## src/rtl/mult_div_unit.sv

```systemverilog
// rtl/mult_div_unit.sv - 32-bit signed radix-2 Booth multiplier and restoring divider
// Divider datapath, DIV and FIX states are included only when MD_DIV_EN is defined.
module mult_div_unit (
   input  logic        clock,
   input  logic        reset,
   input  logic        start,
   input  logic        op,
   input  logic [31:0] a,
   input  logic [31:0] b,
   output logic [31:0] hi,
   output logic [31:0] lo,
   output logic        busy,
   output logic        done,
   output logic        div0
);

`ifdef MD_DIV_EN
   typedef enum logic [2:0] {S_IDLE, S_MULT, S_DIV, S_FIX, S_DONE} state_t;
`else
   typedef enum logic [1:0] {S_IDLE, S_MULT, S_DONE} state_t;
`endif

   state_t      state, state_next;
   logic [4:0]  cnt;
   logic [32:0] acc;
   logic [31:0] qr;
   logic        qm1;
   logic [31:0] m;
   logic        div_err;

   // Booth step: 33-bit accumulator absorbs the overflow of +/- 0x80000000.
   logic [32:0] booth_sum;
   logic [32:0] booth_acc;
   logic [31:0] booth_q;
   logic        booth_qm1;

   always_comb begin
      booth_sum = acc;
      case ({qr[0], qm1})
         2'b01:   booth_sum = acc + {m[31], m};
         2'b10:   booth_sum = acc - {m[31], m};
         default: booth_sum = acc;
      endcase
      {booth_acc, booth_q, booth_qm1} = {booth_sum[32], booth_sum, qr};
   end

`ifdef MD_DIV_EN
   logic        neg_q, neg_r;
   logic [31:0] a_mag, b_mag;
   logic [32:0] rem_sh;
   logic [33:0] diff;
   logic        div_ge;
   logic [32:0] div_acc;
   logic [31:0] div_q;
   logic [31:0] quo_fix, rem_fix;

   always_comb begin
      a_mag   = a[31] ? (32'd0 - a) : a;
      b_mag   = b[31] ? (32'd0 - b) : b;
      rem_sh  = {acc[31:0], qr[31]};
      diff    = {1'b0, rem_sh} - {2'b00, m};
      div_ge  = ~diff[33];
      div_acc = div_ge ? diff[32:0] : rem_sh;
      div_q   = {qr[30:0], div_ge};
      quo_fix = neg_q ? (32'd0 - qr) : qr;
      rem_fix = neg_r ? (32'd0 - acc[31:0]) : acc[31:0];
   end
`endif

   always_comb begin
      state_next = state;
      div_err    = 1'b0;
      case (state)
         S_IDLE: begin
            if (start) begin
`ifdef MD_DIV_EN
               if (!op) begin
                  state_next = S_MULT;
               end else if (b == 32'd0) begin
                  state_next = S_DONE;
                  div_err    = 1'b1;
               end else begin
                  state_next = S_DIV;
               end
`else
               state_next = op ? S_DONE : S_MULT;
               div_err    = op;
`endif
            end
         end
         S_MULT:  if (cnt == 5'd31) state_next = S_DONE;
`ifdef MD_DIV_EN
         S_DIV:   if (cnt == 5'd31) state_next = S_FIX;
         S_FIX:   state_next = S_DONE;
`endif
         S_DONE:  state_next = S_IDLE;
         default: state_next = S_IDLE;
      endcase
   end

   always_ff @(posedge clock or negedge reset) begin
      if (!reset) state <= S_IDLE;
      else        state <= state_next;
   end

   always_ff @(posedge clock or negedge reset) begin
      if (!reset) begin
         cnt  <= 5'd0;
         acc  <= 33'd0;
         qr   <= 32'd0;
         qm1  <= 1'b0;
         m    <= 32'd0;
         hi   <= 32'd0;
         lo   <= 32'd0;
         done <= 1'b0;
         div0 <= 1'b0;
`ifdef MD_DIV_EN
         neg_q <= 1'b0;
         neg_r <= 1'b0;
`endif
      end else begin
         done <= (state_next == S_DONE);
         div0 <= div_err;
         case (state)
            S_IDLE: begin
               if (start) begin
                  cnt <= 5'd0;
                  acc <= 33'd0;
                  qm1 <= 1'b0;
                  qr  <= b;
                  m   <= a;
`ifdef MD_DIV_EN
                  if (op) begin
                     qr <= a_mag;
                     m  <= b_mag;
                  end
                  neg_q <= a[31] ^ b[31];
                  neg_r <= a[31];
`endif
               end
            end
            S_MULT: begin
               acc <= booth_acc;
               qr  <= booth_q;
               qm1 <= booth_qm1;
               cnt <= cnt + 5'd1;
               if (cnt == 5'd31) begin
                  hi <= booth_acc[31:0];
                  lo <= booth_q;
               end
            end
`ifdef MD_DIV_EN
            S_DIV: begin
               acc <= div_acc;
               qr  <= div_q;
               cnt <= cnt + 5'd1;
            end
            S_FIX: begin
               hi <= rem_fix;
               lo <= quo_fix;
            end
`endif
            default: ;
         endcase
      end
   end

   assign busy = (state != S_IDLE);

endmodule

```

## config.mk

```make
export PLATFORM = asap7
export DESIGN_NAME = mult_div_unit
export DESIGN_NICKNAME = d
export VERILOG_FILES = /design/src/rtl/mult_div_unit.sv
export SDC_FILE = /design/constraint.sdc
export NUM_CORES = 1
export LEC_CHECK = 0
export ABC_AREA = 1
export BUFFER_PORTS_ARGS = -buffer_cell BUFx2_ASAP7_75t_R
export CORE_ASPECT_RATIO = 0.7
export CORE_MARGIN = 1.2
export CORE_UTILIZATION = 35
export CORNER = WC
export DETAILED_ROUTE_END_ITERATION = 8
export REMOVE_ABC_BUFFERS = 1
export SKIP_LAST_GASP = 1
export SYNTH_ARGS = -nofsm -noshare
export SYNTH_HDL_FRONTEND = slang
export SYNTH_SLANG_ARGS = --single-unit
```

## constraint.sdc

```tcl
# times in ps, capacitances in fF
create_clock -name clock -period 780 [get_ports clock]
set_input_delay 234 -clock clock [delete_from_list [all_inputs] [get_ports clock]]
set_output_delay 234 -clock clock [all_outputs]
set_load 3 [all_outputs]
```

Word-level counts from Yosys, hierarchy flattened:

Index checks and enable logic that the tools add are counted.
W data, S select, Z words.

* register bits: 171
* latch bits: 0
* RAM bits: 0
* ROM bits: 0
* memories: 0

* add/sub/neg operators: 3
* multipliers: 0
* div/mod/pow operators: 0
* magnitude comparators: 0
* equal/unequal tests: 6
* shift operators: 0
* multiplexer cells: 15
* bitwise logic cells: 0
* reduce and logical (&&, ||, !) cells: 6

Operators with widths (number)
* $pmux W33 S2: 2
* $pmux W32 S2: 1
* $add A33 B33 Y33: 1
* $mux W33: 1
* $sub A33 B33 Y33: 1
* $mux W32: 1
* $pmux W5 S2: 1
* $mux W2: 3
* $reduce_and A2 Y1: 3
* $add A5 B1 Y5 const B: 1
* $eq A5 B5 Y1 const B: 1
* $mux W5: 1
* $eq A2 B1 Y1 const B: 2
* $eq A2 B2 Y1 const B: 2
* $pmux W2 S2: 1
* $reduce_bool A2 Y1: 2
* $mux W1: 3
* $logic_not A2 Y1: 1
* $ne A2 B2 Y1 const B: 1
* $pmux W1 S2: 1

Longest topological paths before layout:

Gate-level depths: netlist of the first run.

* depth after elaboration: 4
* depth in mapped cells: 21

Least setup slack after synthesis of the first run:

Ideal clock, no wire load.

* path kind: register to register
* start point: reg m[0]
* end point: reg acc[28]
* library setup time: 39.2 ps
* arrival: 709.9 ps
* data required time: 740.8 ps
* path slack: 31.0 ps
* cell stages (with the launch flop): 19
* clock period less this slack: 749.0 ps
* path through: DFFASRHQNx1 > NAND2x2 > NOR2x2 > NAND2x2 > NOR2x2 > AOI21x1 > NOR3x1 > OAI21x1 > NAND2x2 > NOR2x1 > AND2x2 > INVx2 > NOR2x1 > INVx1 > AOI21x1 > OAI21x1 > NAND2x1 > AOI21x1 > OAI21x1

* cells in the longest elaborated chain, start to end: 3
* elaborated cells on any way between the ends: 4

RTL lines
* start, declared: RTL line 28 `logic [31:0] m;`
* start signal, assigned: RTL line 112 `m <= 32'd0;`
* start signal, assigned: RTL line 131 `m <= a;`
* $sub A33 B33 Y33 / $add A33 B33 Y33 (equally long branches): RTL line 41, 40
* $pmux W33 S2 *: RTL line 39 `case ({qr[0], qm1})`
* $pmux W33 S2 *: RTL line 124 `case (state)`
* end signal, assigned: RTL line 143 `acc <= booth_acc;`
* end, declared: RTL line 25 `logic [32:0] acc;`

Mark *: on every way between the ends. The rest lies on a longest branch, timed or not.
A chain may end at the register's enable or synchronous reset.

Worst setup path in the final report of the first run:

* start point: reg m[3]
* end point: reg acc[23]

The elaborated chain is that of the path after synthesis.

==> impl_metrics.py, run 1 <==
metrics = {
    "status": {
        "status": "complete, no violations",
    },
    "detailed_routing": {
        "finalWirelength_um": 4325,
        "postRouteAntennaNets": 0,
        "drt-vias-per-instance": 6.736,
        "routed_wire_length_per_instance_um": 2.126,
        "initialDrtViolationCount": 295,
        "drtPass1Iterations": 4,
        "drc": 0,
        "overall_via_count_from_detail_route": 13700,
    },
    "final_layout": {
        "nFillCells": 2721,
        "finish.utilization": 0.4250,
        "layout.cells.most_common": "INVx1_ASAP7_75t_R",
        "postLayoutCellArea_um2": 219.9,
        "diodes": 0,
        "most_used_cells_in_the_layout_excluding_fill_and_tap_cells": "INVx1_ASAP7_75t_R (248), BUFx2_ASAP7_75t_R (221), NOR2x1_ASAP7_75t_R (190), DFFASRHQNx1_ASAP7_75t_R (169), TIEHIx1_ASAP7_75t_R (169)",
        "finalNetCount": 1914,
        "flow.area_growth_from_synthesis_pct": 19.15,
        "layout-drive-gt1-share": 0.2540,
    },
    "setup_path": {
        "worst-path-max-fanout": 4,
        "worst_setup_path_end_kind": "register",
        "cp_cell_sequence": "NAND2x1 -> NOR2x2 -> NAND2x2 -> AOI21x1 -> BUFx3 -> AO21x1 -> AOI21x1 -> NOR2x1 -> NAND2x1 -> NOR2x1 -> INVx1 -> OAI21x1 -> AO21x1 -> XOR2x2 -> AOI21x1 -> OAI22x1",
        "ff2ff_path_depth": 16,
        "regToRegStartpoint": "m[3]",
        "critical_path.reg2reg.endpoint": "acc[23]",
        "crit_path_frequent_cell": "AOI21x1_ASAP7_75t_R",
        "arrival_ps": 834,
        "cpPeakStageDelay_ps": 121,
        "worst_setup_path_class": "reg -> reg",
        "crit_slowest_cell": "DFFASRHQNx1_ASAP7_75t_R",
        "setup.reg_to_reg.worst_slack_ps": 20,
        "timing.critical_path.from_type": "register",
        "critical_path.n_buffers_inverters": 2,
        "cp_top_family": "simple AND/OR/NAND/NOR gates",
        "critPathRequiredTime_ps": 854,
    },
    "timing": {
        "final.period_utilization": 0.9743,
        "hold_slack_ps": 89.56,
        "finalHoldViolations": 0,
        "final_max_slew_viol_count": 0,
        "timing.final.setup_violations": 0,
        "worstMarginPinSlew_ps": 254.8,
        "fmax_ghz": 1.316,
        "rsz0062_at_grt": "true",
        "timing.slew.headroom": 0.2038,
        "finClkSkew_ps": 10.71,
        "period_needed_ps": 760.0,
        "setup_slack_ps": 20.03,
    },
    "power_and_ir_drop": {
        "p_per_area_nw_per_um2": 8370,
        "p_leak_nw": 2215,
        "power.ir.vdd_worst_v": 0.003492,
        "report.power.total_mw": 1.841,
    },
    "global_route": {
        "grt_max_degree": 68,
        "grt.overflow.total": 0,
        "grt_first_pass_wirelength_um": 6698,
        "grt_pass1_vias": 12480,
        "gr-usage-all-layers": 0.08225,
    },
    "clocking": {
        "clockBufferDepth": 2,
        "tritoncts_num_sinks": 169,
        "insertion_delay_of_the_later_clocked_pin_in_the_worst_skew_pair_ps": 119,
        "number_of_h_tree_levels": 4,
        "clock_tree.root_cell": "BUFx8_ASAP7_75t_R",
        "tritoncts_clock_tree": "done",
        "tritoncts.num_buffers": 17,
        "path_clk_slew_ps": 23,
    },
    "synthesis": {
        "syn-cell-area_um2": 184.6,
        "yosysTopAreaCellShare": 0.3471,
        "synth_cell_type_count": 34,
        "ys_top_cells_by_area": "DFFASRHQNx1_ASAP7_75t_R (35%), NOR2x1_ASAP7_75t_R (9.3%), AOI21x1_ASAP7_75t_R (8.3%), AO21x1_ASAP7_75t_R (7.5%), NAND2x1_ASAP7_75t_R (6.8%)",
        "synth.yosys.warnings": 1,
        "synth_instances": 1490,
        "avgSynthCellArea_um2": 0.1239,
        "proportion_of_synthesized_flip_flops_having_asynchronous_set_or_reset": 1.000,
        "seq_area_frac_synth": 0.3471,
        "ys_ff_latch": 169,
        "yosys_most_used_dff": "DFFASRHQNx1_ASAP7_75t_R",
        "yosysTopAreaCell": "DFFASRHQNx1_ASAP7_75t_R",
    },
    "floorplan": {
        "fp.dieH_um": 21.61,
        "die_area_um2": 645.1,
        "core.rowCount": 70,
        "die-width_um": 29.85,
        "ios": 135,
        "initial_utilization": 0.3567,
        "core-area_um2": 517.4,
    },
    "placement": {
        "numPortBuffers": 134,
        "globalplace.congestion": 0.5746,
        "place_ws_ps": 4.655,
        "placed_area_um2": 208.2,
        "detailed_place_hpwl_um": 3335,
    },
    "min_path": {
        "worstHoldPathType": "reg -> reg",
        "worst_hold_startpoint": "acc[5]",
        "whs_path_depth": 1,
        "min_to": "acc[5]",
    },
    "flow_run": {
        "max_cap_viol_count": 0,
    },
}
worst register-to-register path: stages (launching register included):
cell and delay [ps]:
DFFASRHQNx1_ASAP7_75t_R 121, NAND2x1_ASAP7_75t_R 55, NOR2x2_ASAP7_75t_R 35, NAND2x2_ASAP7_75t_R 34, AOI21x1_ASAP7_75t_R 39, BUFx3_ASAP7_75t_R 42, AO21x1_ASAP7_75t_R 35, AOI21x1_ASAP7_75t_R 29
NOR2x1_ASAP7_75t_R 40, NAND2x1_ASAP7_75t_R 42, NOR2x1_ASAP7_75t_R 35, INVx1_ASAP7_75t_R 27, OAI21x1_ASAP7_75t_R 29, AO21x1_ASAP7_75t_R 48, XOR2x2_ASAP7_75t_R 56, AOI21x1_ASAP7_75t_R 22
OAI22x1_ASAP7_75t_R 27
state kept, by name (all words and copies together), names as in the netlist:
register  flops
done          1
cnt           5
lo           32
div0          1
qm1           1
state         1
m            32
acc          32
qr           32
hi           32
worst max path at each step:
stage	from	cells after the start	end	slack, ps
after floorplan	done	7	hi[15]	-1201
after global placement	qr[0]	15	acc[23]	12
after detailed placement	qr[0]	18	acc[30]	5
after CTS	qr[0]	17	acc[23]	3
after global routing	m[3]	17	acc[22]	-7
final	m[3]	16	acc[23]	20
where the power goes:
part | internal, mW | switching [mW]
Sequential | 0.245 | 0.0579
Combinational | 0.547 | 0.757
Clock | 0.132 | 0.0994
synthesized netlist by cell type, types with 2 or more instances:
master / number
OR2x2_ASAP7_75t_R: 3
OAI21x1_ASAP7_75t_R: 97
BUFx2_ASAP7_75t_R: 69
OR3x1_ASAP7_75t_R: 5
AO21x1_ASAP7_75t_R: 159
BUFx6f_ASAP7_75t_R: 2
NAND2x2_ASAP7_75t_R: 9
XOR2x2_ASAP7_75t_R: 32
AOI21x1_ASAP7_75t_R: 132
NOR2x2_ASAP7_75t_R: 6
NAND2x1_ASAP7_75t_R: 143
NAND3x1_ASAP7_75t_R: 27
BUFx3_ASAP7_75t_R: 9
OAI22x1_ASAP7_75t_R: 20
XNOR2x2_ASAP7_75t_R: 19
NOR2x1_ASAP7_75t_R: 197
AND3x1_ASAP7_75t_R: 5
INVx1_ASAP7_75t_R: 256
AND2x2_ASAP7_75t_R: 30
NOR3x1_ASAP7_75t_R: 14
DFFASRHQNx1_ASAP7_75t_R: 169
OA21x2_ASAP7_75t_R: 58
MAJx2_ASAP7_75t_R: 3
AND4x1_ASAP7_75t_R: 4
INVx2_ASAP7_75t_R: 5
AO32x1_ASAP7_75t_R: 9
through the flow:
step / TNS, ps / instances
CTS: 0 / 2010
global route: -33.12 / 2034
floorplan: -79936 / 1576
finish: 0 / 2034
detailed placement: 0 / 1977
global placement: 0 / 1977
final cells by class:
| class | count | area, um2 | share of cell area |
|---|---|---|---|
| well taps | 176 | 5.132 | 0.02333 |
| multi-input cells | 977 | 103.7 | 0.4714 |
| inverters | 261 | 11.65 | 0.05297 |
| clock inverters | 13 | 2.931 | 0.01332 |
| clock buffers | 19 | 5.686 | 0.02585 |
| repair buffers | 250 | 19.41 | 0.08823 |
| flip-flops and latches | 169 | 64.06 | 0.2913 |
| tie cells | 169 | 7.392 | 0.03361 |
cell families (layout without fill, tap and decap cells):
| group | count (synthesis) | after routing | synth area share |
|---|---|---|---|
| AO/OA/AOI/OAI | 477 | 477 | 0.2752 |
| AND/OR/NAND/NOR | 445 | 445 | 0.2333 |
| buffers and inverters | 343 | 543 | 0.09660 |
| flip-flops | 169 | 169 | 0.3471 |
| XOR/XNOR | 51 | 51 | 0.04431 |
| adder cells (fa/ha/maj) | 4 | 4 | 0.003239 |
| other | 1 | 169 | 0.0002370 |
layer usage:
layer | vias to the layer above | track usage | routed length, um
M1 | 5255 | - | -
M2 | 7682 | 0.2113 | 1940
M3 | 642 | 0.1490 | 1910
M4 | 122 | 0.02509 | 330
M5 | 0 | 0.01795 | 143
M6 | 0 | 0 | 0
M7 | - | 0 | 0
timing repair:
| item | CTS | global route |
|---|---|---|
| setup buffers | 1 | 24 |
| gates resized for setup | 1 | 22 |
| hold buffers | 0 | 0 |
| setup endpoints to repair | 2 | 32 |
| pin swaps | 0 | 31 |
Power figures use the tool's default switching activity.
==> inputs of run 2 (changes only) <==
--- a/config.mk
+++ b/config.mk
@@ -12,6 +12,7 @@
 export CORE_UTILIZATION = 35
 export CORNER = WC
 export DETAILED_ROUTE_END_ITERATION = 8
+export PLACE_DENSITY = 0.56
 export REMOVE_ABC_BUFFERS = 1
 export SKIP_LAST_GASP = 1
 export SYNTH_ARGS = -nofsm -noshare
==> run 2 against run 1 <==
  * First-iteration DRC count fell by 28%
  * Clock skew shrank 0.73 ps
  * Count of clock-buffer cells in the layout did not move
  * Sequential cell count did not move
  * Sequential power about the same
  * Worst hold slack is essentially flat
  * Critical path type unchanged
  * Largest cell class unchanged
  * Largest power group unchanged
==> impl_metrics.py, run 2 (synthesis results as in run 1) <==
metrics = {
    "min_path": {
        "worstHoldPathType": "reg -> reg",
    },
    "floorplan": {
        "die_area_um2": 645.1,
        "die-width_um": 29.85,
        "fp.dieH_um": 21.61,
        "initial_utilization": 0.3567,
        "core-area_um2": 517.4,
        "ios": 135,
        "core.rowCount": 70,
    },
    "clocking": {
        "tritoncts.num_buffers": 17,
        "insertion_delay_of_the_later_clocked_pin_in_the_worst_skew_pair_ps": 118,
        "clockBufferDepth": 2,
        "tritoncts_clock_tree": "done",
        "tritoncts_num_sinks": 169,
        "path_clk_slew_ps": 22,
        "clock_tree.root_cell": "BUFx8_ASAP7_75t_R",
        "number_of_h_tree_levels": 4,
        "hold_buffers": 0,
    },
    "placement": {
        "detailed_place_hpwl_um": 3324,
        "place_ws_ps": 4.457,
        "placed_area_um2": 208.6,
        "dp.cells": 1980,
        "numPortBuffers": 134,
        "globalplace.congestion": 0.5813,
    },
    "timing": {
        "rsz0062_at_grt": "true",
        "final.period_utilization": 0.9735,
        "timing.slew.headroom": 0.2564,
        "fmax_ghz": 1.317,
        "period_needed_ps": 759.3,
        "setup_slack_ps": 20.70,
        "hold_slack_ps": 89.59,
        "fin_tns_setup_ps": 0,
        "finalHoldViolations": 0,
        "timing.final.setup_violations": 0,
        "worstMarginPinSlew_ps": 237.9,
        "finClkSkew_ps": 9.988,
        "final_max_slew_viol_count": 0,
    },
    "setup_path": {
        "worstSetupStartpoint": "m[4]",
        "timing.critical_path.from_type": "register",
        "worst-path-max-fanout": 5,
        "regToRegStartpoint": "m[4]",
        "critical_path.reg2reg.endpoint": "acc[19]",
        "arrival_ps": 833,
        "critPathCapture": "acc[19]",
        "worst_setup_path_end_kind": "register",
        "critPathRequiredTime_ps": 853,
        "setup.reg_to_reg.worst_slack_ps": 21,
        "ff2ff_path_depth": 17,
        "worst_setup_path_class": "reg -> reg",
    },
    "global_route": {
        "grt_first_pass_wirelength_um": 6727,
        "grt_pass1_vias": 12390,
        "grt.overflow.total": 0,
        "grt_max_degree": 68,
        "gr-usage-all-layers": 0.08266,
    },
    "final_layout": {
        "postLayoutCellArea_um2": 219.9,
        "finalNetCount": 1921,
        "layout-drive-gt1-share": 0.2618,
        "diodes": 0,
        "layout.cells.most_common": "INVx1_ASAP7_75t_R",
        "finish.utilization": 0.4249,
        "most_used_cells_in_the_layout_excluding_fill_and_tap_cells": "INVx1_ASAP7_75t_R (244), BUFx2_ASAP7_75t_R (226), NOR2x1_ASAP7_75t_R (188), DFFASRHQNx1_ASAP7_75t_R (169), TIEHIx1_ASAP7_75t_R (169)",
        "flow.area_growth_from_synthesis_pct": 19.11,
        "final_cell_count_no_fill": 2040,
    },
    "detailed_routing": {
        "postRouteAntennaNets": 0,
        "wire_length_on_m4_um": 282,
        "drtPass1Iterations": 6,
        "drc": 0,
        "detailroute.wirelength.m3_um": 1890,
        "finalWirelength_um": 4364,
        "initialDrtViolationCount": 211,
        "drt-vias-per-instance": 6.666,
        "routed_wire_length_per_instance_um": 2.139,
        "overall_via_count_from_detail_route": 13600,
        "sum_of_routed_wire_segments_on_m2_um": 2072,
    },
    "power_and_ir_drop": {
        "report.power.total_mw": 1.856,
        "p_leak_nw": 2229,
        "power.ir.vdd_worst_v": 0.002539,
        "p_per_area_nw_per_um2": 8440,
    },
    "status": {
        "status": "complete, no violations",
    },
    "flow_run": {
        "max_cap_viol_count": 0,
    },
}
run 2: what timing repair did:
| item | in CTS | in global routing |
|---|---|---|
| setup buffers | 0 | 29 |
| gates cloned | 0 | 0 |
| pin swaps | 2 | 48 |
| setup endpoints to repair | 1 | 32 |
| gates resized for setup | 1 | 35 |
run 2: layout make-up:
cell class	count	area [um2]
Tap cell	176	5.132
Sequential cell	169	64.06
Clock buffer	19	5.584
Fill cell	2737	297.6
Multi-Input combinational cell	977	103.9
Tie cell	169	7.392
Timing Repair Buffer	257	20.14
Inverter	261	11.71
Clock inverter	12	1.954
run 2: layer usage:
layer | share of wire | up-vias | GRT usage
M1 | - | 5269 | -
M2 | 0.47 | 7628 | 0.2240
M3 | 0.43 | 586 | 0.1456
M4 | 0.065 | 116 | 0.02100
M5 | 0.027 | 0 | 0.01492
M6 | 0 | 0 | 0
M7 | 0 | - | 0
run 2: report_power, final:
group / switching (mW) / leakage [nW] / internal (mW)
Combinational: 0.763 / 1730 / 0.561
Sequential: 0.0599 / 355 / 0.246
Clock: 0.0961 / 145 / 0.128
Total: 0.919 / 2230 / 0.935
run 2: how the worst min path moves through the flow:
stage,cells past startpoint,endpoint,slack [ps],startpoint
after floorplan,1,acc[5],85,acc[5]
after global placement,1,acc[5],89,acc[5]
after detailed placement,1,acc[5],89,acc[5]
after CTS,1,acc[5],90,acc[5]
after global routing,1,acc[5],93,acc[5]
final,1,acc[5],90,acc[5]
run 2: worst max-delay path, cell delays in order (launching register included):
cell                     delay (ps)
DFFASRHQNx1_ASAP7_75t_R         110
BUFx3_ASAP7_75t_R                44
NAND2x2_ASAP7_75t_R              21
NOR2x2_ASAP7_75t_R               27
NAND2x2_ASAP7_75t_R              39
OAI21x1_ASAP7_75t_R              50
BUFx3_ASAP7_75t_R                45
XOR2x2_ASAP7_75t_R               54
NAND2x1_ASAP7_75t_R              24
AOI21x1_ASAP7_75t_R              31
INVx1_ASAP7_75t_R                25
OAI21x1_ASAP7_75t_R              24
AOI21x1_ASAP7_75t_R              30
OR3x1_ASAP7_75t_R                61
NAND2x1_ASAP7_75t_R              37
XOR2x2_ASAP7_75t_R               43
AOI21x1_ASAP7_75t_R              20
OAI22x1_ASAP7_75t_R              28
==> inputs of run 3 (changes only) <==
--- a/config.mk
+++ b/config.mk
@@ -11,6 +11,7 @@
 export CORE_MARGIN = 1.2
 export CORE_UTILIZATION = 35
 export CORNER = WC
+export CTS_BUF_LIST = BUFx8_ASAP7_75t_R BUFx16f_ASAP7_75t_R
 export DETAILED_ROUTE_END_ITERATION = 8
 export PLACE_DENSITY = 0.56
 export REMOVE_ABC_BUFFERS = 1
==> run 3 against run 2 <==
  * Largest cell class unchanged
  * Via count fell by 0.12%
  * Clock skew rose by 0.21 ps
  * Design area fell by 0.20%
  * Count of clock-buffer cells in the layout fell by 2
  * Worst hold slack barely moved
  * Cell count fell by 0.15%
  * Clock power fell by 2%
  * Sequential share of layout area rose by 0.058 points
  * Critical path type unchanged
  * Sequential cell count did not move
  * Non-clock buffer count fell by 3
  * Routed wire length fell by 0.34%
  * Maximum frequency barely moved
==> impl_metrics.py, run 3 (synthesis results as in run 1) <==
metrics = {
    "clocking": {
        "clock_tree.root_cell": "BUFx8_ASAP7_75t_R",
        "tritoncts.num_buffers": 17,
        "clockBufferDepth": 2,
        "tritoncts_num_sinks": 169,
        "number_of_h_tree_levels": 4,
        "tritoncts_clock_tree": "done",
        "insertion_delay_of_the_later_clocked_pin_in_the_worst_skew_pair_ps": 118,
        "hold_buffers": 0,
        "path_clk_slew_ps": 22,
    },
    "min_path": {
        "worst_hold_startpoint": "acc[5]",
        "worstHoldPathType": "reg -> reg",
    },
    "final_layout": {
        "layout-drive-gt1-share": 0.2595,
        "layout.cells.most_common": "INVx1_ASAP7_75t_R",
        "diodes": 0,
        "flow.area_growth_from_synthesis_pct": 18.88,
        "nFillCells": 2733,
        "finalNetCount": 1918,
        "most_used_cells_in_the_layout_excluding_fill_and_tap_cells": "INVx1_ASAP7_75t_R (245), BUFx2_ASAP7_75t_R (221), NOR2x1_ASAP7_75t_R (190), DFFASRHQNx1_ASAP7_75t_R (169), TIEHIx1_ASAP7_75t_R (169)",
        "postLayoutCellArea_um2": 219.4,
    },
    "floorplan": {
        "core.rowCount": 70,
        "initial_utilization": 0.3567,
        "ios": 135,
        "fp.dieH_um": 21.61,
        "die_area_um2": 645.1,
        "core-area_um2": 517.4,
        "die-width_um": 29.85,
    },
    "setup_path": {
        "arrival_ps": 833,
        "critical_path.n_buffers_inverters": 3,
        "setup.reg_to_reg.worst_slack_ps": 20,
        "crit_path_frequent_cell": "AOI21x1_ASAP7_75t_R",
        "cpPeakStageDelay_ps": 109,
        "worstSetupStartpoint": "m[4]",
        "worst-path-max-fanout": 5,
        "regToRegStartpoint": "m[4]",
        "timing.critical_path.from_type": "register",
        "crit_slowest_cell": "DFFASRHQNx1_ASAP7_75t_R",
        "worst_setup_path_class": "reg -> reg",
        "worst_setup_path_end_kind": "register",
        "critPathRequiredTime_ps": 853,
        "cp_cell_sequence": "BUFx3 -> NAND2x2 -> NOR2x2 -> NAND2x2 -> OAI21x1 -> BUFx2 -> XOR2x2 -> NAND2x1 -> AOI21x1 -> INVx1 -> OAI21x1 -> AOI21x1 -> OR3x1 -> NAND2x1 -> XOR2x2 -> AOI21x1 -> OAI22x1",
        "cp_top_family": "simple AND/OR/NAND/NOR gates",
    },
    "timing": {
        "timing.slew.headroom": 0.2520,
        "final_max_slew_viol_count": 0,
        "period_needed_ps": 759.8,
        "finClkSkew_ps": 10.20,
        "setup_slack_ps": 20.21,
        "final.period_utilization": 0.9741,
        "timing.final.setup_violations": 0,
        "fin_tns_setup_ps": 0,
        "rsz0062_at_grt": "true",
        "finalHoldViolations": 0,
        "worstMarginPinSlew_ps": 239.3,
        "fmax_ghz": 1.316,
    },
    "placement": {
        "detailed_place_hpwl_um": 3324,
        "placed_area_um2": 208.6,
        "numPortBuffers": 134,
        "globalplace.congestion": 0.5813,
        "place_ws_ps": 4.457,
    },
    "detailed_routing": {
        "routed_wire_length_per_instance_um": 2.135,
        "drc": 0,
        "finalWirelength_um": 4349,
        "drtPass1Iterations": 4,
        "initialDrtViolationCount": 227,
        "overall_via_count_from_detail_route": 13580,
        "postRouteAntennaNets": 0,
        "drt-vias-per-instance": 6.668,
    },
    "power_and_ir_drop": {
        "power.ir.vdd_worst_v": 0.002534,
        "p_per_area_nw_per_um2": 8412,
        "p_leak_nw": 2220,
    },
    "global_route": {
        "grt_pass1_vias": 12380,
        "grt.overflow.total": 0,
        "grt_max_degree": 68,
        "gr-usage-all-layers": 0.08262,
        "grt_first_pass_wirelength_um": 6724,
    },
    "flow_run": {
        "max_cap_viol_count": 0,
    },
    "status": {
        "status": "complete, no violations",
    },
}
==> run 3: cell count changes in the layout (fill, tap and decap cells not counted), sizes merged <==
cell,delta
BUF,-5
INV,+2
==> run 3: metrics by stage <==
step | cells | total power, mW | hold WS, ps | utilization
2_1_floorplan | 1576 | 1.383 | 85.22 | -
3_3_place_gp | 1980 | 1.567 | 89.14 | 0.4031
3_5_place_dp | 1980 | 1.577 | 89.32 | 0.4031
4_1_cts | 2011 | 1.803 | 90.17 | 0.4174
5_1_grt | 2037 | 1.933 | 93.20 | 0.4241
6_report | 2037 | 1.846 | 89.62 | 0.4241
==> run 3: final timing paths <==
path	end	cells past startpoint
min	acc[5]	1
max	acc[19]	17
max in group asynchronous	lo[10]	2
min in group asynchronous	hi[12]	1
min reg2reg	acc[5]	1
max reg2reg	acc[19]	17
==> run 3: repair_timing <==
item / CTS / global route
pin swaps: 2 / 42
resized for setup: 1 / 34
cloned: 0 / 0
setup buffers: 0 / 26
setup endpoints to repair: 1 / 32
==> run 3: area by class of cell <==
| cell class | count | area, um2 | share of cell area |
|---|---|---|---|
| well taps | 176 | 5.132 | 0.02339 |
| flip-flops and latches | 169 | 64.06 | 0.2920 |
| tie cells | 169 | 7.392 | 0.03369 |
| clock buffers | 17 | 5.307 | 0.02419 |
| repair buffers | 254 | 19.93 | 0.09083 |
| multi-input cells | 977 | 103.8 | 0.4732 |
| inverters | 261 | 11.71 | 0.05336 |
| clock inverters | 14 | 2.056 | 0.009369 |
==> run 3: power by group <==
part | switching [mW] | internal (mW)
Sequential | 0.0594 | 0.246
Clock | 0.0962 | 0.124
Combinational | 0.760 | 0.559
==> run 3: routing by layer <==
layer | global-route usage | routed length [um]
M5 | 0.01473 | 117
M2 | 0.2240 | 2057
M6 | 0 | 0
M7 | 0 | 0
M4 | 0.02100 | 292
M3 | 0.1455 | 1882
